The PDK used here is IHP SG13G2 with a modified .lib file: the timing, capacitance and power values were changed, while the .lef, .gds and wire RC files are unchanged. All results below are for the modified .lib, and differ from what the original PDK gives.

$ cat src/rtl/rf_alu_exec_unit.sv
// ---------------------------------------------------------------------------
// rf_alu_exec_unit
//
// Register file plus ALU execution datapath. It holds NREGS x WIDTH
// registers, selects the ALU operands (PC or read port A; read port B,
// constant 1, zero-extended immediate or sign-extended displacement), and
// runs operations through a start/done handshake. The result and the
// c/n/z/v flags are registered. MUL is a WIDTH-cycle shift-add iteration;
// every other operation completes in a single cycle.
//
// Ports
//   clk                    clock, all state updates on the rising edge
//   clr                    synchronous active-low reset
//   wr_e/wr_addr/wr_data   register file write port
//   rd_addr_a/rd_addr_b    asynchronous read port addresses
//   rd_a/rd_b              read data (combinational)
//   mem_wd                 store data, always equal to rd_b
//   pc                     program counter operand
//   instr                  immediate/displacement field
//   alu_srca               0: pc, 1: rd_a
//   alu_srcb               00 rd_b, 01 constant 1, 10 imm, 11 disp
//   alu_ctrl               000 AND, 001 OR, 010 ADD, 011 SUB,
//                          100 SHL1, 101 SHR1, 110 MUL, 111 PASS B
//   e_flag                 flag update enable, captured with start
//   start                  issue an operation (ignored while busy)
//   busy                   multiply in flight
//   done                   one-cycle pulse, alu_out and flags valid
//   alu_out                registered result
//   c, n, z, v             registered flags
//
// Configuration macro
//   RF_ALU_BYPASS_EN  when defined, a write to the register being read is
//                     forwarded to rd_a/rd_b/mem_wd in the same cycle, and
//                     therefore also into operands captured by start.
// ---------------------------------------------------------------------------
module rf_alu_exec_unit #(
    parameter  int WIDTH  = 16,
    parameter  int NREGS  = 8,
    parameter  int IMM_W  = 5,
    parameter  int DISP_W = 8,
    localparam int AW     = (NREGS > 1) ? $clog2(NREGS) : 1
) (
    input  logic              clk,
    input  logic              clr,
    input  logic              wr_e,
    input  logic [AW-1:0]     wr_addr,
    input  logic [WIDTH-1:0]  wr_data,
    input  logic [AW-1:0]     rd_addr_a,
    input  logic [AW-1:0]     rd_addr_b,
    output logic [WIDTH-1:0]  rd_a,
    output logic [WIDTH-1:0]  rd_b,
    output logic [WIDTH-1:0]  mem_wd,
    input  logic [WIDTH-1:0]  pc,
    input  logic [DISP_W-1:0] instr,
    input  logic              alu_srca,
    input  logic [1:0]        alu_srcb,
    input  logic [2:0]        alu_ctrl,
    input  logic              e_flag,
    input  logic              start,
    output logic              busy,
    output logic              done,
    output logic [WIDTH-1:0]  alu_out,
    output logic              c,
    output logic              n,
    output logic              z,
    output logic              v
);

    localparam int MSB = WIDTH - 1;
    localparam int CW  = (WIDTH > 1) ? $clog2(WIDTH) : 1;
    localparam logic [CW-1:0] CNT_LAST = CW'(WIDTH - 1);

    typedef enum logic [2:0] {
        OP_AND  = 3'b000,
        OP_OR   = 3'b001,
        OP_ADD  = 3'b010,
        OP_SUB  = 3'b011,
        OP_SHL  = 3'b100,
        OP_SHR  = 3'b101,
        OP_MUL  = 3'b110,
        OP_PASS = 3'b111
    } alu_op_e;

    // S_EXEC is the cycle in which done is high; it accepts a new start just
    // like S_IDLE, which gives back-to-back issue.
    typedef enum logic [1:0] {
        S_IDLE = 2'd0,
        S_EXEC = 2'd1,
        S_MUL  = 2'd2
    } state_e;

    typedef struct packed {
        logic c;
        logic n;
        logic z;
        logic v;
    } flags_t;

    // ------------------------------------------------------------------
    // Register file
    // ------------------------------------------------------------------
    logic [WIDTH-1:0] regs_q [NREGS];

    // NOTE: the register array is cleared by reset because the datapath
    // must come up with every register reading zero; memories without that
    // requirement are normally left unreset so they can map to RAM.
    always_ff @(posedge clk) begin
        if (!clr) begin
            for (int i = 0; i < NREGS; i++) begin
                regs_q[i] <= '0;
            end
        end else if (wr_e) begin
            regs_q[wr_addr] <= wr_data;
        end
    end

`ifdef RF_ALU_BYPASS_EN
    assign rd_a = (wr_e && (wr_addr == rd_addr_a)) ? wr_data : regs_q[rd_addr_a];
    assign rd_b = (wr_e && (wr_addr == rd_addr_b)) ? wr_data : regs_q[rd_addr_b];
`else
    assign rd_a = regs_q[rd_addr_a];
    assign rd_b = regs_q[rd_addr_b];
`endif

    assign mem_wd = rd_b;

    // ------------------------------------------------------------------
    // Operand selection
    // ------------------------------------------------------------------
    logic [WIDTH-1:0] imm_ext;
    logic [WIDTH-1:0] disp_ext;
    logic [WIDTH-1:0] op_a;
    logic [WIDTH-1:0] op_b;

    assign imm_ext  = {{(WIDTH - IMM_W){1'b0}}, instr[IMM_W-1:0]};
    assign disp_ext = {{(WIDTH - DISP_W){instr[DISP_W-1]}}, instr};
    assign op_a     = alu_srca ? rd_a : pc;

    always_comb begin
        unique case (alu_srcb)
            2'b00:   op_b = rd_b;
            2'b01:   op_b = WIDTH'(1);
            2'b10:   op_b = imm_ext;
            default: op_b = disp_ext;
        endcase
    end

    // ------------------------------------------------------------------
    // Single-cycle ALU (MUL result comes from the iterative path)
    // ------------------------------------------------------------------
    logic [WIDTH:0]   sum_ext;
    logic [WIDTH-1:0] alu_res;
    flags_t           alu_flags;

    // NOTE: every output of a combinational block gets a default at the top
    // so no path through the case leaves it unassigned (which would infer a
    // latch).
    always_comb begin
        sum_ext     = '0;
        alu_res     = '0;
        alu_flags   = '0;
        unique case (alu_op_e'(alu_ctrl))
            OP_AND:  alu_res = op_a & op_b;
            OP_OR:   alu_res = op_a | op_b;
            OP_ADD: begin
                sum_ext     = {1'b0, op_a} + {1'b0, op_b};
                alu_res     = sum_ext[MSB:0];
                alu_flags.c = sum_ext[WIDTH];
                alu_flags.v = (op_a[MSB] == op_b[MSB]) && (alu_res[MSB] != op_a[MSB]);
            end
            OP_SUB: begin
                // a + ~b + 1: the carry out is set exactly when a >= b.
                sum_ext     = {1'b0, op_a} + {1'b0, ~op_b} + (WIDTH + 1)'(1);
                alu_res     = sum_ext[MSB:0];
                alu_flags.c = sum_ext[WIDTH];
                alu_flags.v = (op_a[MSB] != op_b[MSB]) && (alu_res[MSB] != op_a[MSB]);
            end
            OP_SHL: begin
                alu_res     = {op_a[MSB-1:0], 1'b0};
                alu_flags.c = op_a[MSB];
            end
            OP_SHR: begin
                alu_res     = {1'b0, op_a[MSB:1]};
                alu_flags.c = op_a[0];
            end
            OP_PASS: alu_res = op_b;
            default: alu_res = '0;
        endcase
        alu_flags.n = alu_res[MSB];
        alu_flags.z = (alu_res == '0);
    end

    // ------------------------------------------------------------------
    // Control FSM and iterative multiplier
    // ------------------------------------------------------------------
    state_e           state_q,   state_d;
    logic [WIDTH-1:0] mcand_q,   mcand_d;
    logic [WIDTH-1:0] mplier_q,  mplier_d;
    logic [WIDTH-1:0] acc_q,     acc_d;
    logic [CW-1:0]    cnt_q,     cnt_d;
    logic             ef_q,      ef_d;
    logic [WIDTH-1:0] alu_out_q, alu_out_d;
    flags_t           flags_q,   flags_d;
    logic [WIDTH-1:0] acc_step;

    // One shift-add step; the multiplicand is shifted left each cycle so only
    // the low WIDTH bits of the product are ever formed.
    assign acc_step = acc_q + (mplier_q[0] ? mcand_q : '0);

    always_comb begin
        state_d   = state_q;
        mcand_d   = mcand_q;
        mplier_d  = mplier_q;
        acc_d     = acc_q;
        cnt_d     = cnt_q;
        ef_d      = ef_q;
        alu_out_d = alu_out_q;
        flags_d   = flags_q;

        unique case (state_q)
            S_MUL: begin
                acc_d    = acc_step;
                mcand_d  = mcand_q << 1;
                mplier_d = mplier_q >> 1;
                cnt_d    = cnt_q + 1'b1;
                if (cnt_q == CNT_LAST) begin
                    state_d   = S_EXEC;
                    alu_out_d = acc_step;
                    if (ef_q) begin
                        flags_d = '{c: 1'b0, n: acc_step[MSB], z: (acc_step == '0), v: 1'b0};
                    end
                end
            end
            default: begin
                state_d = S_IDLE;
                if (start) begin
                    if (alu_op_e'(alu_ctrl) == OP_MUL) begin
                        state_d  = S_MUL;
                        mcand_d  = op_a;
                        mplier_d = op_b;
                        acc_d    = '0;
                        cnt_d    = '0;
                        ef_d     = e_flag;
                    end else begin
                        // Single-cycle ops are captured straight into the
                        // result register, so done follows on the next cycle.
                        state_d   = S_EXEC;
                        alu_out_d = alu_res;
                        if (e_flag) begin
                            flags_d = alu_flags;
                        end
                    end
                end
            end
        endcase
    end

    // NOTE: sequential state uses non-blocking assignments so every register
    // samples its next value from the same pre-edge snapshot.
    always_ff @(posedge clk) begin
        if (!clr) begin
            state_q   <= S_IDLE;
            mcand_q   <= '0;
            mplier_q  <= '0;
            acc_q     <= '0;
            cnt_q     <= '0;
            ef_q      <= 1'b0;
            alu_out_q <= '0;
            flags_q   <= '0;
        end else begin
            state_q   <= state_d;
            mcand_q   <= mcand_d;
            mplier_q  <= mplier_d;
            acc_q     <= acc_d;
            cnt_q     <= cnt_d;
            ef_q      <= ef_d;
            alu_out_q <= alu_out_d;
            flags_q   <= flags_d;
        end
    end

    assign busy    = (state_q == S_MUL);
    assign done    = (state_q == S_EXEC);
    assign alu_out = alu_out_q;
    assign c       = flags_q.c;
    assign n       = flags_q.n;
    assign z       = flags_q.z;
    assign v       = flags_q.v;

endmodule
$ cat config.mk
export PLATFORM = ihp-sg13g2
export DESIGN_NAME = rf_alu_exec_unit
export DESIGN_NICKNAME = d
export VERILOG_FILES = /design/src/rtl/rf_alu_exec_unit.sv
export SDC_FILE = /design/constraint.sdc
export NUM_CORES = 1
export LEC_CHECK = 0
export BUFFER_PORTS_ARGS = -buffer_cell sg13g2_buf_2
export CAP_MARGIN = 20
export CORE_AREA = 18 18 251 254
export CTS_BUF_LIST = sg13g2_buf_2 sg13g2_buf_4 sg13g2_buf_8
export DETAILED_ROUTE_END_ITERATION = 12
export DIE_AREA = 0 0 269 272
export GPL_TIMING_DRIVEN = 0
export LIB_FILES = /design/modified/sg13g2_stdcell_typ_1p20V_25C.lib
export PLACE_DENSITY = 0.83
export SYNTH_ARGS = -nofsm -noshare
export SYNTH_HDL_FRONTEND = slang
export SYNTH_SLANG_ARGS = --single-unit
$ cat constraint.sdc
create_clock -name clk -period 5 [get_ports clk]
set_input_delay 0.5 -clock clk [delete_from_list [all_inputs] [get_ports clk]]
set_output_delay 0.5 -clock clk [all_outputs]
set_load 0.01 [all_outputs]
$ cat ihp-sg13g2_excerpts/config.mk
# Excerpt of ihp-sg13g2/config.mk
# The design's config.mk overrides what is set with ?=.
export DONT_USE_CELLS += \
sg13g2_lgcp_1 \
sg13g2_sighold \
sg13g2_slgcp_1 \
sg13g2_dfrbp_2
export MIN_ROUTING_LAYER    ?= Metal2
export MAX_ROUTING_LAYER    ?= Metal5
$ cat ihp-sg13g2_excerpts/tech.lef
# Excerpt of ihp-sg13g2/lef/sg13g2_tech.lef
LAYER Metal2
  TYPE ROUTING ;
  DIRECTION VERTICAL ;
  PITCH 0.48 ;
  WIDTH 0.20 ;
END Metal2
LAYER Metal3
  TYPE ROUTING ;
  DIRECTION HORIZONTAL ;
  PITCH 0.42 ;
  WIDTH 0.20 ;
END Metal3
LAYER Metal4
  TYPE ROUTING ;
  DIRECTION VERTICAL ;
  PITCH 0.48 ;
  WIDTH 0.20 ;
END Metal4
LAYER Metal5
  TYPE ROUTING ;
  DIRECTION HORIZONTAL ;
  PITCH 0.42 ;
  WIDTH 0.20 ;
END Metal5
# Excerpt of ihp-sg13g2/lef/sg13g2_stdcell.lef
SITE CoreSite
  CLASS CORE ;
  SIZE 0.48 BY 3.78 ;
END CoreSite
$ cat ihp-sg13g2_excerpts/setRC.tcl
# Excerpt of ihp-sg13g2/setRC.tcl
# Resistance in kohm and capacitance in pF, per um of wire. Final timing uses extracted values instead.
set_layer_rc -layer Metal2 -resistance 2.53519E-03 -capacitance 1.69121E-04
set_layer_rc -layer Metal3 -resistance 1.54329E-03 -capacitance 1.82832E-04
set_layer_rc -layer Metal4 -resistance 6.31424E-04 -capacitance 1.66454E-04
set_layer_rc -layer Metal5 -resistance 6.84051E-04 -capacitance 8.57431E-05
set_wire_rc -signal -resistance 2.07259E-03 -capacitance 1.73072E-04
set_wire_rc -clock -resistance 2.48603E-03 -capacitance 1.44812E-04
$ cat ihp-sg13g2_excerpts/modified/cells.lib
/* modified .lib: these are not the original PDK's values */
/* An excerpt, not the whole library; the values are the modified ones that the flow read. It holds,
   for a selection of cell families, the type with the most total area after synthesis of the first
   run. It also covers part of the worst setup path after synthesis of the first run. Delay tables
   are given for some arcs of that path, cut to the rows and columns near its slews and loads. Of an
   arc's conditions, only those that set its delay on the path are kept. The other tables are
   samples, cut to their first index points. Everything else is left out. */
/* /design/modified/sg13g2_stdcell_typ_1p20V_25C.lib (modified) */
library (sg13g2_stdcell_typ_1p20V_25C) {
  delay_model : table_lookup;
  capacitive_load_unit (1,pf);
  leakage_power_unit : "1pW";
  time_unit : "1ns";
  voltage_unit : "1V";
  input_threshold_pct_fall : 50;
  input_threshold_pct_rise : 50;
  nom_voltage : 1.2;
  output_threshold_pct_fall : 50;
  output_threshold_pct_rise : 50;
  slew_lower_threshold_pct_fall : 20;
  slew_lower_threshold_pct_rise : 20;
  slew_upper_threshold_pct_fall : 80;
  slew_upper_threshold_pct_rise : 80;
  power_lut_template (POWER_7x7ds1) {
    variable_1 : input_transition_time;
    variable_2 : total_output_net_capacitance;
  }
  lu_table_template (TIMING_DELAY_7x7ds1) {
    variable_1 : input_net_transition;
    variable_2 : total_output_net_capacitance;
  }
  power_lut_template (passive_POWER_7x1ds1) {
    variable_1 : input_transition_time;
  }
  cell (sg13g2_a21o_1) {
    area : 12.7008;
    pin (X) {
      direction : "output";
      function : "((A1*A2)+B1)";
      max_capacitance : 0.3;
      timing () {
        related_pin : "A2";
        timing_sense : positive_unate;
        timing_type : combinational;
        when : "!B1";
        cell_fall (TIMING_DELAY_7x7ds1) {
          index_1 ("0.0186, 0.0966");
          index_2 ("0.001, 0.0234, 0.039");
          values ( \
            "0.191051, 0.313563, 0.382305", \
            "0.250428, 0.37419, 0.442814" \
          );
        }
      }
    }
    pin (A1) {
      direction : "input";
      capacitance : 0.00345133;
      rise_capacitance : 0.00344167;
      fall_capacitance : 0.00346099;
    }
    pin (A2) {
      direction : "input";
      capacitance : 0.00356532;
      rise_capacitance : 0.00362127;
      fall_capacitance : 0.00350937;
    }
    pin (B1) {
      direction : "input";
      capacitance : 0.00334217;
      rise_capacitance : 0.00342387;
      fall_capacitance : 0.00326048;
    }
  }
  cell (sg13g2_a21oi_1) {
    area : 9.072;
    cell_leakage_power : 211.782;
    pin (Y) {
      direction : "output";
      function : "!((A1*A2)+B1)";
      max_capacitance : 0.3;
    }
    pin (A1) {
      direction : "input";
      capacitance : 0.00382768;
      rise_capacitance : 0.00379212;
      fall_capacitance : 0.00386324;
    }
    pin (A2) {
      direction : "input";
      capacitance : 0.00387285;
      rise_capacitance : 0.00393169;
      fall_capacitance : 0.00381401;
    }
    pin (B1) {
      direction : "input";
      capacitance : 0.00365543;
      rise_capacitance : 0.00374498;
      fall_capacitance : 0.00356589;
    }
  }
  cell (sg13g2_and2_1) {
    area : 9.072;
    cell_leakage_power : 261.459;
    pin (X) {
      direction : "output";
      function : "(A*B)";
      max_capacitance : 0.3;
      timing () {
        related_pin : "A";
        timing_sense : positive_unate;
        timing_type : combinational;
        cell_fall (TIMING_DELAY_7x7ds1) {
          index_1 ("0.0186, 0.0966, 0.174");
          index_2 ("0.001, 0.0234, 0.039");
          values ( \
            "0.0840069, 0.167324, 0.219361", \
            "0.134007, 0.219401, 0.271648", \
            "0.165171, 0.252953, 0.305508" \
          );
        }
      }
    }
    pin (A) {
      direction : "input";
      capacitance : 0.00221203;
      rise_capacitance : 0.0022136;
      fall_capacitance : 0.00221044;
    }
    pin (B) {
      direction : "input";
      capacitance : 0.00220642;
      rise_capacitance : 0.00225286;
      fall_capacitance : 0.00215998;
    }
  }
  cell (sg13g2_buf_1) {
    area : 7.2576;
    cell_leakage_power : 134.587;
    pin (X) {
      direction : "output";
      function : "A";
      max_capacitance : 0.3;
      timing () {
        related_pin : "A";
        timing_sense : positive_unate;
        timing_type : combinational;
        cell_fall (TIMING_DELAY_7x7ds1) {
          index_1 ("0.0186, 0.0966");
          index_2 ("0.001, 0.0234");
          values ( \
            "0.0869522, 0.17802", \
            "0.141044, 0.234524" \
          );
        }
      }
    }
    pin (A) {
      direction : "input";
      capacitance : 0.00196915;
      rise_capacitance : 0.00199468;
      fall_capacitance : 0.00194362;
    }
  }
  cell (sg13g2_dfrbpq_1) {
    area : 48.9888;
    cell_leakage_power : 883.193;
    pin (Q) {
      direction : "output";
      function : "IQ";
      max_capacitance : 0.3;
      timing () {
        related_pin : "CLK";
        timing_sense : non_unate;
        timing_type : rising_edge;
        cell_rise (TIMING_DELAY_7x7ds1) {
          index_1 ("0.0186, 0.0966, 0.174");
          index_2 ("0.001, 0.0234");
          values ( \
            "0.32044, 0.45419", \
            "0.39746, 0.532389", \
            "0.450082, 0.584762" \
          );
        }
      }
    }
    pin (CLK) {
      direction : "input";
      capacitance : 0.00235423;
      rise_capacitance : 0.00252395;
      fall_capacitance : 0.00215622;
      internal_power () {
        rise_power (passive_POWER_7x1ds1) {
          index_1 ("0.0186, 0.0966, 0.174");
          values ( \
            "0.0208785, 0.0201483, 0.0201982" \
          );
        }
      }
    }
    pin (D) {
      direction : "input";
      capacitance : 0.00120668;
      rise_capacitance : 0.0011981;
      fall_capacitance : 0.00121526;
    }
    pin (RESET_B) {
      direction : "input";
      capacitance : 0.00432366;
      rise_capacitance : 0.0043321;
      fall_capacitance : 0.00431662;
    }
    ff (IQ,IQN) {
      clear : "RESET_B'";
      clocked_on : "CLK";
      next_state : "D";
    }
  }
  cell (sg13g2_inv_1) {
    area : 5.4432;
    cell_leakage_power : 63.6332;
    pin (Y) {
      direction : "output";
      function : "!(A)";
      max_capacitance : 0.3;
      timing () {
        related_pin : "A";
        timing_sense : negative_unate;
        timing_type : combinational;
        cell_rise (TIMING_DELAY_7x7ds1) {
          index_1 ("0.0186, 0.0966, 0.174");
          index_2 ("0.001, 0.0234, 0.039");
          values ( \
            "0.0215929, 0.0891417, 0.134544", \
            "0.0418251, 0.133748, 0.180959", \
            "0.0519323, 0.169082, 0.221799" \
          );
        }
      }
    }
    pin (A) {
      direction : "input";
      capacitance : 0.00235131;
      rise_capacitance : 0.00239374;
      fall_capacitance : 0.00230888;
    }
  }
  cell (sg13g2_mux2_1) {
    area : 18.144;
    cell_leakage_power : 236.485;
    pin (X) {
      direction : "output";
      function : "(!S*A0)+(S*A1)";
      max_capacitance : 0.3;
      timing () {
        related_pin : "A1";
        timing_sense : positive_unate;
        timing_type : combinational;
        cell_fall (TIMING_DELAY_7x7ds1) {
          index_1 ("0.0186, 0.0966");
          index_2 ("0.001, 0.0234, 0.039");
          values ( \
            "0.108633, 0.19238, 0.234399", \
            "0.144116, 0.228969, 0.271207" \
          );
        }
      }
    }
    pin (A0) {
      direction : "input";
      capacitance : 0.00328105;
      rise_capacitance : 0.00333115;
      fall_capacitance : 0.00323093;
    }
    pin (A1) {
      direction : "input";
      capacitance : 0.00340384;
      rise_capacitance : 0.00345374;
      fall_capacitance : 0.00335394;
    }
    pin (S) {
      direction : "input";
      capacitance : 0.00595937;
      rise_capacitance : 0.00601398;
      fall_capacitance : 0.00590476;
    }
  }
  cell (sg13g2_nand2_1) {
    area : 7.2576;
    cell_leakage_power : 98.3072;
    pin (Y) {
      direction : "output";
      function : "!(A*B)";
      max_capacitance : 0.3;
      internal_power () {
        related_pin : "B";
        rise_power (POWER_7x7ds1) {
          index_1 ("0.0186, 0.0966, 0.174");
          index_2 ("0.001, 0.0234, 0.039");
          values ( \
            "0.00220587, 0.00237271, 0.0023448", \
            "0.00203336, 0.00221878, 0.00222465", \
            "0.00216492, 0.00214904, 0.002191" \
          );
        }
      }
    }
    pin (A) {
      direction : "input";
      capacitance : 0.00323224;
      rise_capacitance : 0.00327896;
      fall_capacitance : 0.00318553;
    }
    pin (B) {
      direction : "input";
      capacitance : 0.00333549;
      rise_capacitance : 0.00346755;
      fall_capacitance : 0.00320342;
    }
  }
  cell (sg13g2_nand4_1) {
    area : 10.8864;
    pin (Y) {
      direction : "output";
      function : "!(A*B*C*D)";
      max_capacitance : 0.3;
      timing () {
        related_pin : "C";
        timing_sense : negative_unate;
        timing_type : combinational;
        cell_fall (TIMING_DELAY_7x7ds1) {
          index_1 ("0.0186, 0.0966");
          index_2 ("0.001, 0.0234");
          values ( \
            "0.115617, 0.375386", \
            "0.153066, 0.419169" \
          );
        }
      }
    }
    pin (A) {
      direction : "input";
      capacitance : 0.00321555;
      rise_capacitance : 0.00325077;
      fall_capacitance : 0.00318033;
    }
    pin (B) {
      direction : "input";
      capacitance : 0.00337158;
      rise_capacitance : 0.00347982;
      fall_capacitance : 0.00326333;
    }
    pin (C) {
      direction : "input";
      capacitance : 0.00339256;
      rise_capacitance : 0.00351503;
      fall_capacitance : 0.00327009;
    }
    pin (D) {
      direction : "input";
      capacitance : 0.00335926;
      rise_capacitance : 0.00349582;
      fall_capacitance : 0.00322271;
    }
  }
  cell (sg13g2_nor2_1) {
    area : 7.2576;
    cell_leakage_power : 172.481;
    pin (Y) {
      direction : "output";
      function : "!(A+B)";
      max_capacitance : 0.3;
    }
    pin (A) {
      direction : "input";
      capacitance : 0.00261498;
      rise_capacitance : 0.00259047;
      fall_capacitance : 0.00263949;
    }
    pin (B) {
      direction : "input";
      capacitance : 0.00251039;
      rise_capacitance : 0.00257378;
      fall_capacitance : 0.00244699;
    }
  }
  cell (sg13g2_nor4_2) {
    area : 21.7728;
    pin (Y) {
      direction : "output";
      function : "!(A+B+C+D)";
      max_capacitance : 0.6;
      timing () {
        related_pin : "D";
        timing_sense : negative_unate;
        timing_type : combinational;
        cell_rise (TIMING_DELAY_7x7ds1) {
          index_1 ("0.0966, 0.174");
          index_2 ("0.001, 0.0468");
          values ( \
            "0.128075, 0.540986", \
            "0.154527, 0.581397" \
          );
        }
      }
    }
    pin (A) {
      direction : "input";
      capacitance : 0.00495264;
      rise_capacitance : 0.00489542;
      fall_capacitance : 0.00500984;
    }
    pin (B) {
      direction : "input";
      capacitance : 0.00491676;
      rise_capacitance : 0.00490184;
      fall_capacitance : 0.00493167;
    }
    pin (C) {
      direction : "input";
      capacitance : 0.00487797;
      rise_capacitance : 0.00490213;
      fall_capacitance : 0.00485381;
    }
    pin (D) {
      direction : "input";
      capacitance : 0.00475921;
      rise_capacitance : 0.00491806;
      fall_capacitance : 0.00460036;
    }
  }
  cell (sg13g2_o21ai_1) {
    area : 9.072;
    cell_leakage_power : 140.57;
    pin (Y) {
      direction : "output";
      function : "!((A1+A2)*B1)";
      max_capacitance : 0.3;
      timing () {
        related_pin : "B1";
        timing_sense : negative_unate;
        timing_type : combinational;
        when : "(!A1 * A2)";
        cell_fall (TIMING_DELAY_7x7ds1) {
          index_1 ("0.0966, 0.174, 0.3294");
          index_2 ("0.001, 0.0234, 0.039");
          values ( \
            "0.0759517, 0.244059, 0.340601", \
            "0.0922876, 0.294014, 0.397105", \
            "0.113188, 0.371045, 0.491767" \
          );
        }
      }
      internal_power () {
        related_pin : "B1";
        rise_power (POWER_7x7ds1) {
          index_1 ("0.0186, 0.0966");
          index_2 ("0.001, 0.0234, 0.039");
          values ( \
            "0.00243386, 0.00317192, 0.00316097", \
            "0.00221345, 0.00283272, 0.00288872" \
          );
        }
      }
    }
    pin (A1) {
      direction : "input";
      capacitance : 0.00296696;
      rise_capacitance : 0.00304848;
      fall_capacitance : 0.00288545;
    }
    pin (A2) {
      direction : "input";
      capacitance : 0.00293973;
      rise_capacitance : 0.00310424;
      fall_capacitance : 0.00277522;
    }
    pin (B1) {
      direction : "input";
      capacitance : 0.00282447;
      rise_capacitance : 0.00290367;
      fall_capacitance : 0.00274528;
    }
  }
  cell (sg13g2_or2_1) {
    area : 9.072;
    cell_leakage_power : 184.981;
    pin (X) {
      direction : "output";
      function : "(A+B)";
      max_capacitance : 0.3;
      timing () {
        related_pin : "A";
        timing_sense : positive_unate;
        timing_type : combinational;
        cell_fall (TIMING_DELAY_7x7ds1) {
          index_1 ("0.0186, 0.0966, 0.174");
          index_2 ("0.001, 0.0234");
          values ( \
            "0.153002, 0.25967", \
            "0.201445, 0.309471", \
            "0.235282, 0.346084" \
          );
        }
      }
    }
    pin (A) {
      direction : "input";
      capacitance : 0.00244406;
      rise_capacitance : 0.00243471;
      fall_capacitance : 0.00245341;
    }
    pin (B) {
      direction : "input";
      capacitance : 0.00227415;
      rise_capacitance : 0.00232547;
      fall_capacitance : 0.00222282;
    }
  }
  cell (sg13g2_tiehi) {
    area : 7.2576;
    cell_leakage_power : 100.454;
    pin (L_HI) {
      direction : "output";
      function : "1";
    }
  }
  cell (sg13g2_xnor2_1) {
    area : 14.5152;
    cell_leakage_power : 185.029;
    pin (Y) {
      direction : "output";
      function : "!(A^B)";
      max_capacitance : 0.3;
      timing () {
        related_pin : "A";
        timing_sense : non_unate;
        timing_type : combinational;
        cell_rise (TIMING_DELAY_7x7ds1) {
          index_1 ("0.0186, 0.0966, 0.174");
          index_2 ("0.001, 0.0234, 0.039");
          values ( \
            "0.083226, 0.285215, 0.422811", \
            "0.125365, 0.334432, 0.472585", \
            "0.151542, 0.376942, 0.516288" \
          );
        }
      }
    }
    pin (A) {
      direction : "input";
      capacitance : 0.00708346;
      rise_capacitance : 0.00712527;
      fall_capacitance : 0.00704164;
    }
    pin (B) {
      direction : "input";
      capacitance : 0.00641127;
      rise_capacitance : 0.00643811;
      fall_capacitance : 0.00638443;
    }
  }
}
# results with the modified .lib
# Word level (Yosys, flattened, before mapping)

Memories as Yosys holds them, arrays and structs flattened.
Cells that the tools add are included.

Flip-flop bits (word level): 75
RAM bits: 128
Input bits: 60
Word-level logic and storage cells: 98
Memories kept: 1

Add/sub/neg operators: 5
Equality and inequality tests: 19
Muxes and demuxes: 39
Bitwise operators: 5
Reductions and logical operators: 16

Memories:

| memory | depth | bits a word | read ports | clocked after Yosys merged registers in | wr ports | line | text |
|---|---|---|---|---|---|---|---|
| regs_q | 8     | 16          | 2          | 0                                       | 8        | 102  | `logic [WIDTH-1:0] regs_q [NREGS];` |

Operators with widths:

| operator                                                         | count |
|---|---|
| 16-bit two-way mux                                               | 13 |
| 16-bit case mux with 7 select lines                              | 1 |
| 16-bit case mux with 3 select lines                              | 1 |
| 15-bit two-way mux                                               | 3 |
| 4-bit two-way mux                                                | 9 |
| 16-bit by 16-bit adder with 17-bit output                        | 2 |
| 16-bit logical NOT                                               | 2 |
| 17-bit by 1-bit adder with 17-bit output (second input constant) | 1 |
| 16-bit adder                                                     | 1 |
| 16-bit AND                                                       | 1 |
| 16-bit inverter                                                  | 1 |
| 16-bit bitwise OR                                                | 1 |
| 16-bit OR reduction                                              | 1 |
| 3-bit == test (second input constant)                            | 4 |
| 2-bit two-way mux                                                | 4 |
| 3-bit by 2-bit == test with 1-bit output (second input constant) | 2 |
| 3-bit AND reduction                                              | 2 |
| 2-bit nonzero test                                               | 3 |
| 1-bit two-way mux                                                | 5 |
| 5-bit AND reduction                                              | 1 |
| 4-bit by 1-bit adder with 4-bit output (second input constant)   | 1 |
| 2-bit by 1-bit == test with 1-bit output (second input constant) | 2 |
| 2-bit == test (second input constant)                            | 2 |
| 4-bit == test (second input constant)                            | 1 |
| other kinds (14)                                                 | 20 |

# Longest topological paths before layout

Gate-level depths: netlist of the first run.

Depth in word-level cells: 12
Depth in mapped cells: 20
Depth with buffers taken out: 13

# Worst setup path before layout of the first run

OpenSTA, ideal clock, no wires.

Path kind: in2reg
Start: input port rd_addr_a[2]
End: register flags_q (netlist bit z)
Library setup time: 269 ps
Arrival time: 4161 ps
Required time: 4731 ps
Setup slack: 570 ps
Cell stages on the path: 19
Path buffers: 6
Cells stage by stage: buf_8 buf_8 buf_4 mux4_1 mux2_1 a21o_1 buf_1 or2_1 buf_1 and2_1 buf_1 mux2_1 a221oi_1 o21ai_1 nor4_2 and4_1 and4_1 nand4_1 nand3_1

Longest elaborated chain between the ends: 10

Ends and longest elaborated chain:

| element                                   | line | text |
|---|---|---|
| start, declared                           | 48   | `input logic [AW-1:0] rd_addr_a,` |
| memory 8 x 16 bit *                       | --   |  |
| via rd_a[13]                              | 50   | `output logic [WIDTH-1:0] rd_a,` |
| 16-bit two-way mux *                      | 137  | `assign op_a = alu_srca ? rd_a : pc;` |
| 16-bit by 16-bit adder with 17-bit output | 173  | `sum_ext = {1'b0, op_a} + {1'b0, ~op_b} + (WIDTH + 1)'(1);` |
| 17-bit by 1-bit adder with 17-bit output  | 173  |  |
| 16-bit case mux with 7 select lines *     | 162  | `unique case (alu_op_e'(alu_ctrl))` |
| 16-bit logical NOT *                      | 190  | `alu_flags.z = (alu_res == '0);` |
| 4-bit two-way mux *                       | 249  | `if (e_flag) begin` |
| 4-bit two-way mux *                       | 237  | `if (alu_op_e'(alu_ctrl) == OP_MUL) begin` |
| 4-bit two-way mux *                       | 236  | `if (start) begin` |
| 4-bit two-way mux *                       | 220  | `unique case (state_q)` |
| end signal, assigned                      | 278  | `flags_q <= flags_d;` |
| end, declared                             | 203  | `flags_t flags_q, flags_d;` |

The timed path passes the listed nets; every way through them passes the cells marked *. The select of a mux whose other input is x is not followed.
A chain may end at the register's enable or synchronous reset.

# Final worst setup path of the first run

Start: input port rd_addr_b[2]
End: register alu_out_q[14] (netlist: alu_out[14])

Longest elaborated chain between the ends: 9

Ends and longest elaborated chain:

| element                                   | line | text |
|---|---|---|
| start, declared                           | 49   | `input logic [AW-1:0] rd_addr_b,` |
| memory 8 x 16 bit *                       | --   |  |
| 16-bit case mux with 3 select lines *     | 140  | `unique case (alu_srcb)` |
| 16-bit inverter                           | 173  |  |
| 16-bit by 16-bit adder with 17-bit output | 173  |  |
| 17-bit by 1-bit adder with 17-bit output  | 173  |  |
| 16-bit case mux with 7 select lines *     | 162  |  |
| 16-bit two-way mux *                      | 237  |  |
| 16-bit two-way mux *                      | 236  |  |
| 16-bit two-way mux *                      | 220  |  |
| end signal, assigned                      | 277  | `alu_out_q <= alu_out_d;` |
| end, declared                             | 202  | `logic [WIDTH-1:0] alu_out_q, alu_out_d;` |

Every way passes the cells marked *; elsewhere a longest branch is shown, timed or not. The select of a mux whose other input is x is not followed.

# Cells and area after synthesis of the first run, for the excerpt's cell types

Cells by type:

| cell             | count | total area (um2) |
|---|---|---|
| dfrbpq_1         | 203   | 9944.7 |
| nand2_1          | 402   | 2917.6 |
| o21ai_1          | 237   | 2150.1 |
| mux2_1           | 114   | 2068.4 |
| buf_1            | 182   | 1320.9 |
| a21oi_1          | 131   | 1188.4 |
| nor2_1           | 146   | 1059.6 |
| a21o_1           | 45    | 571.5 |
| and2_1           | 42    | 381.0 |
| xnor2_1          | 25    | 362.9 |
| inv_1            | 42    | 228.6 |
| nand4_1          | 15    | 163.3 |
| or2_1            | 12    | 108.9 |
| nor4_2           | 1     | 21.8 |
| tiehi            | 1     | 7.3 |
| other types (25) | 455   | 6418.3 |
| total            | 2053  | 28913.3 |

# Cell delays on the worst setup path before layout of the first run

OpenSTA, ideal clock, no wires.

Path kind: in2reg
Arrival at the input port: 0.5000 ns

Arc by arc:

| cell     | pins    | transitions  | slew at the input (ns) | fanout | load (pF) | arc delay (ns) |
|---|---|---|---|---|---|---|
| buf_8    | A to X  | rise to rise | 0.0000                 | 10     | 0.0590    | 0.1146 |
| buf_8    | A to X  | rise to rise | 0.0689                 | 10     | 0.0910    | 0.1911 |
| buf_4    | A to X  | rise to rise | 0.0980                 | 10     | 0.0936    | 0.3133 |
| mux4_1   | S0 to X | rise to fall | 0.1773                 | 1      | 0.0034    | 0.3012 |
| mux2_1   | A1 to X | fall to fall | 0.0464                 | 3      | 0.0173    | 0.1826 |
| a21o_1   | A2 to X | fall to fall | 0.0848                 | 1      | 0.0019    | 0.2467 |
| buf_1    | A to X  | fall to fall | 0.0480                 | 4      | 0.0117    | 0.1514 |
| or2_1    | A to X  | fall to fall | 0.0764                 | 1      | 0.0019    | 0.1934 |
| buf_1    | A to X  | fall to fall | 0.0434                 | 6      | 0.0197    | 0.1808 |
| and2_1   | A to X  | fall to fall | 0.1143                 | 1      | 0.0019    | 0.1448 |
| buf_1    | A to X  | fall to fall | 0.0351                 | 3      | 0.0106    | 0.1376 |
| mux2_1   | S to X  | fall to fall | 0.0705                 | 1      | 0.0038    | 0.1530 |
| a221oi_1 | A2 to Y | fall to rise | 0.0443                 | 1      | 0.0029    | 0.2767 |
| o21ai_1  | B1 to Y | rise to fall | 0.2058                 | 1      | 0.0046    | 0.1308 |
| nor4_2   | D to Y  | fall to rise | 0.1035                 | 2      | 0.0055    | 0.1714 |
| and4_1   | C to X  | rise to rise | 0.1767                 | 1      | 0.0022    | 0.2841 |
| and4_1   | C to X  | rise to rise | 0.0607                 | 1      | 0.0035    | 0.2389 |
| nand4_1  | C to Y  | rise to fall | 0.0676                 | 1      | 0.0032    | 0.1649 |
| nand3_1  | A to Y  | fall to rise | 0.1432                 | 1      | 0.0012    | 0.0836 |

Arrival time: 4.1610 ns
Required time: 4.7307 ns
Setup slack: 0.5697 ns

# results with the modified .lib
==> flow_summary.json, run 1 <==
{
  "outcome": "finished, final reports clean",
  "cts_sinks": 203,
  "tapCellCount": 0,
  "synth.top_cell.area_share_pct": 34.4,
  "yosysMostFrequentCell": "nand2_1",
  "grt_max_degree": 9,
  "ys_ff_latch": 203,
  "slew_violations": 0,
  "path_max_fanout": 8,
  "drive_gt1_share_pct": 13.0,
  "synth_area_sq_mm": 0.0289,
  "hold_path_depth": 3,
  "drt_pass1_iterations": 5,
  "ys_types": 40,
  "crit_arrival_ns": 5.10,
  "slew_headroom_pct": 73.6,
  "htree_levels": 2,
  "worst_pin_slew_ns": 0.663,
  "dr.first_iter.drc_count": 1942,
  "synthCells": 2053,
  "layout.cells.non_filler": 2595,
  "maxCapViolations": 0,
  "dp_hpwl_um": 67500,
  "grt_pass1_wl_um": 123000,
  "routedWlPerCell_um": 32.9,
  "drc_errors": 0,
  "cts_buffer_depth": 3,
  "gp_congestion": 0.550,
  "vdd_drop_max_uv": 5870,
  "grt_use_total_pct": 14.7,
  "post-route-period-util_pct": 98.0,
  "viasPerCell": 6.82,
  "rows": 62,
  "numCtsBuffers": 31,
  "clkTransAtPathRegs_ns": 0.07,
  "required_ns": 5.21,
  "dieArea_sq_mm": 0.0732,
  "synth_common_cells": "nand2_1 (402), o21ai_1 (237), dfrbpq_1 (203), buf_1 (182), nor2_1 (146)",
  "p_leak_nw": 2360,
  "power_density_mw_per_mm2": 184,
  "design.core.area_sq_mm": 0.0544,
  "dp.cells": 2483,
  "portBuffers": 100,
  "drv_fanout": 0,
  "criticalPathCategory": "primary input to register",
  "setup_viol": 0,
  "die_w_um": 269,
  "vias": 17700,
  "die_y_um": 272,
  "start_util_pct": 53.1,
  "worst_slack_ns": 0.102,
  "ys_seq_area_share_pct": 34.4,
  "nets": 2653,
  "ios": 130,
  "hp-class": "primary input to register",
  "final.fill_count": 2841,
  "drt_wl_total_um": 85500,
  "timing.fmax_ghz": 0.204,
  "ant_nets": 0,
  "clock_skew_ns": 0.0246,
  "grt-ovfl-total": 0,
  "ys_warn_count": 1,
  "synth-main-ff-cell": "dfrbpq_1",
  "synthTopCellsByArea": "dfrbpq_1 (34%), nand2_1 (10%), o21ai_1 (7.4%), mux2_1 (7.2%), mux4_1 (5.8%)",
  "synth.avg_cell_area_sq_um": 14.1,
  "cts-root-buf": "buf_8",
  "worstSetupStartpointType": "primary input",
  "area_delta_synth_final_pct": 18.8,
  "post-place-ws_ns": -2.56,
  "hold_violations": 0,
  "yosysTopAreaCell": "dfrbpq_1",
  "r2r_cells": 15,
  "antenna_found_initial": 0,
  "end_kind": "register",
  "first_global_vias": 16200,
  "clock_latency_ns": 0.51,
  "cts_tree": "done",
  "diodes": 0,
  "cts_hold_buf": 0,
  "period_minus_slack_ns": 4.90
}
[per-stage QoR]
step / hold WS, ns / utilization (%) / power, mW / TNS, ns / instance area [sq um]
after floorplan: 0.570 / - / 4.80 / 0 / 30400
after global placement: 0.571 / 57.5 / 4.95 / -2.17 / 31300
after detailed placement: 0.581 / 59.2 / 5.00 / -33.22 / 32200
after CTS: 0.375 / 61.6 / 6.24 / -0.00505 / 33600
after global routing: 0.377 / 63.1 / 6.39 / -0.604 / 34400
final: 0.417 / 63.1 / 6.32 / 0 / 34400
[final cells by class]
type / instances / area (sq um) / area share [%]
flip-flops and latches: 203 / 9950 / 29.0
clock inverters: 1 / 7.26 / 0.0211
repair buffers: 314 / 2910 / 8.47
plain buffers: 270 / 2710 / 7.90
tie cells: 203 / 1470 / 4.29
clock buffers: 34 / 802 / 2.33
inverters: 44 / 243 / 0.708
multi-input cells: 1526 / 16300 / 47.3
[report_power, final]
part	internal [mW]	switching, mW	total (mW)
clock network	0.884	0.413	1.30
registers	4.21	0.0171	4.23
logic	0.434	0.354	0.788
[metal layers]
metal / vias to the layer above / global-route usage (%) / wire [um]
Metal3: 1440 / 19.6 / 32300
Metal2: 8164 / 38.3 / 39800
Metal4: 33 / 3.66 / 13200
Metal5: - / 0 / 134
Metal1: 8067 / - / -
[logic make-up (layout without fill, tap and decap cells)]
| logic type | count (synthesis) | count (layout) | share of synthesized area, % |
|---|---|---|---|
| simple gates | 844 | 844 | 23.9 |
| compound gates | 486 | 486 | 16.8 |
| buf+inv | 323 | 663 | 9.95 |
| flops | 203 | 203 | 34.4 |
| mux | 158 | 158 | 13.0 |
| xor+xnor | 38 | 38 | 1.91 |
| other cells | 1 | 203 | 0.0251 |
[cells in the final DEF (no fill, tap or decap), types with 5 or more instances in the layout]
cell / instances
buf_8: 66
nor2b_1: 25
inv_1: 42
nor3_1: 43
nor2_1: 143
or3_1: 8
nand2_2: 6
tiehi: 203
nand2_1: 399
o21ai_1: 237
and4_1: 8
xnor2_1: 25
and3_1: 14
buf_1: 343
a221oi_1: 31
nand3b_1: 10
mux4_1: 44
nor2_2: 5
dfrbpq_1: 199
nand3_1: 65
mux2_1: 113
a22oi_1: 27
buf_4: 42
a21oi_1: 117
a21oi_2: 28
and2_1: 41
a21o_1: 45
nor4_1: 7
xor2_1: 13
nand4_1: 15
buf_2: 160
nor3_2: 6
nand2b_1: 28
or2_1: 11
buf_16: 7
[worst paths after layout]
| path | startpoint | endpoint | slack, ns |
|---|---|---|---|
| setup reg to reg | regs_q[5][3] | alu_out[14] | 0.15 |
| setup / recovery | rd_addr_b[2] | alu_out[14] | 0.10 |
| hold / removal | e_flag | ef_q | 0.42 |
| hold reg to reg | alu_out[11] | alu_out[11] | 0.61 |
[worst max-delay path: stages]
cell      delay, ns
buf_8          0.13
buf_8          0.17
buf_16         0.15
buf_16         0.15
buf_16         0.15
mux2_1         0.20
mux4_1         0.30
a21oi_2        0.28
buf_2          0.25
nand2_2        0.13
and3_1         0.21
a221oi_1       0.35
buf_2          0.31
or4_1          0.28
a221oi_1       0.24
nor4_1         0.27
nand3b_1       0.32
buf_1          0.22
and2_1         0.13
o21ai_1        0.19
a21oi_2        0.17
[state kept, by name, summed over array words and instances, names as in the netlist]
signal / cells
mplier_q: 16
cnt_q: 4
mcand_q: 16
alu_out: 16
acc_q: 16
n: 1
state_q: 2
regs_q: 128
ef_q: 1
c: 1
v: 1
z: 1
[repair_timing]
action	4_1_cts	5_1_grt
gates resized for setup	70	67
pin swaps	21	65
setup endpoints to repair	17	15
setup buffers	31	55
(Power assumes the default switching activity.)
==> run 2: changes to the inputs <==
--- a/config.mk
+++ b/config.mk
@@ -11,7 +11,6 @@
 export CTS_BUF_LIST = sg13g2_buf_2 sg13g2_buf_4 sg13g2_buf_8
 export DETAILED_ROUTE_END_ITERATION = 12
 export DIE_AREA = 0 0 269 272
-export GPL_TIMING_DRIVEN = 0
 export LIB_FILES = /design/modified/sg13g2_stdcell_typ_1p20V_25C.lib
 export PLACE_DENSITY = 0.83
 export SYNTH_ARGS = -nofsm -noshare
# results with the modified .lib
==> run 2 against run 1 <==
Compared with the run above:
- sequential power is essentially flat
- final cell count fell by 2.0%
- count of clock-buffer cells in the layout stayed put
- first-iteration DRC count is 40% lower
- flip-flop and latch count did not move
- wire length is 21% lower
- largest power group unchanged
==> flow_summary.json, run 2 (synthesized netlist as in run 1, its figures left out) <==
{
  "post-place-ws_ns": -0.346,
  "reg2reg_slack_ns": 0.23,
  "crit_arrival_ns": 5.02,
  "clock_latency_ns": 0.50,
  "dp_hpwl_um": 54900,
  "diodes": 0,
  "hp-class": "primary input to register",
  "nets": 2599,
  "required_ns": 5.21,
  "criticalPathCategory": "primary input to register",
  "numCtsBuffers": 31,
  "antenna_found_initial": 0,
  "worst_slack_ns": 0.187,
  "vdd_drop_max_uv": 3660,
  "dr.first_iter.drc_count": 1157,
  "hold_violations": 0,
  "multiInputGateArea_sq_mm": 0.0161,
  "start_util_pct": 53.1,
  "drc_errors": 0,
  "maxCapViolations": 0,
  "slew_violations": 0,
  "p_leak_nw": 2490,
  "final_area_sq_mm": 0.0328,
  "grt_pass1_wl_um": 104000,
  "period_minus_slack_ns": 4.81,
  "setup_viol": 0,
  "gp_congestion": 0.519,
  "grt_use_total_pct": 11.8,
  "post_dp_cell_area_sq_mm": 0.0318,
  "routedWlPerCell_um": 26.4,
  "worstHoldStart": "wr_data[12]",
  "dp.cells": 2490,
  "rows": 62,
  "final_util_pct": 60.2,
  "drive_gt1_share_pct": 9.44,
  "cts_buffer_depth": 3,
  "timing.fmax_ghz": 0.208,
  "ant_nets": 0,
  "path_max_fanout": 8,
  "slew_headroom_pct": 60.6,
  "viasPerCell": 6.34,
  "portBuffers": 129,
  "drt_pass1_iterations": 5,
  "worst_pin_slew_ns": 0.988,
  "crit_path_start": "rd_addr_b[0]",
  "grt_max_degree": 9,
  "dieArea_sq_mm": 0.0732,
  "layout.cells.non_filler": 2542,
  "layout_common_cells": "nand2_1 (402), buf_1 (353), o21ai_1 (237)",
  "cts_sinks": 203,
  "worstSetupStartpointType": "primary input",
  "whs_ns": 0.381,
  "timing.rr.start": "acc_q[3]",
  "design.core.area_sq_mm": 0.0544,
  "first_global_vias": 15200,
  "cts-root-buf": "buf_8",
  "die_w_um": 269,
  "end_kind": "register",
  "seq_area_sq_mm": 0.00994,
  "rsz0062_at_grt": "true",
  "cts_hold_buf": 0,
  "post-route-period-util_pct": 96.3,
  "outcome": "finished, final reports clean",
  "die_y_um": 272,
  "top_register": "regs_q",
  "clkTransAtPathRegs_ns": 0.06,
  "power_density_mw_per_mm2": 189,
  "htree_levels": 2,
  "cts_tree": "done",
  "largest_reg_flops": 128,
  "ios": 130,
  "clock_skew_ns": 0.0220,
  "tapCellCount": 0,
  "mostFrequentLayoutCell": "nand2_1",
  "final.fill_count": 2937,
  "drv_fanout": 0,
  "area_delta_synth_final_pct": 13.3,
  "vias": 16100,
  "grt-ovfl-total": 0,
  "drt_wl_total_um": 67200
}
## run 2: critical path, stage by stage
cell and delay (ns):
buf_2 0.24, buf_2 0.30, buf_2 0.32, buf_1 0.36
buf_1 0.42, mux4_1 0.24, mux2_1 0.15, a21o_1 0.27
buf_1 0.27, a22oi_1 0.29, o21ai_1 0.17, a221oi_1 0.27
o21ai_1 0.16, nor4_2 0.22, and4_1 0.30, and4_1 0.27
nand4_1 0.18, nand3_1 0.10
## run 2: report_power, final
group,internal [mW],total (mW),switching (mW)
clock network,0.883,1.27,0.385
registers,4.22,4.24,0.0219
logic,0.373,0.674,0.301
## run 2: layout make-up
class / count / area share, %
inverter: 44 / 0.742
clock buffer: 34 / 2.45
timing repair buffer: 530 / 12.8
multi-input combinational: 1526 / 49.1
tie: 203 / 4.50
sequential: 203 / 30.4
clock inverter: 2 / 0.0332
## run 2: routing by layer
layer	vias up	global-route usage (%)	routed length (um)
Metal4	13	0.924	5740
Metal1	7961	-	-
Metal2	7330	31.3	34500
Metal3	804	16.7	26900
Metal5	-	0	104
## run 2: worst paths after layout
kind	cells after the start	end
hold / removal	3	regs_q[7][12]
setup / recovery	18	z
setup reg to reg	15	z
hold reg to reg	2	alu_out[12]
## run 2: timing repair
item                                    CTS  global route
endpoints found under the setup margin    0            12
resized for setup                         0             8
setup buffers                             0            16
## run 2: per-stage QoR
stage / total power [mW] / TNS [ns]
detailed placement: 4.97 / -1.66
CTS: 6.17 / 0
global route: 6.28 / -0.197
global placement: 4.96 / -0.301
finish: 6.18 / 0
floorplan: 4.80 / 0
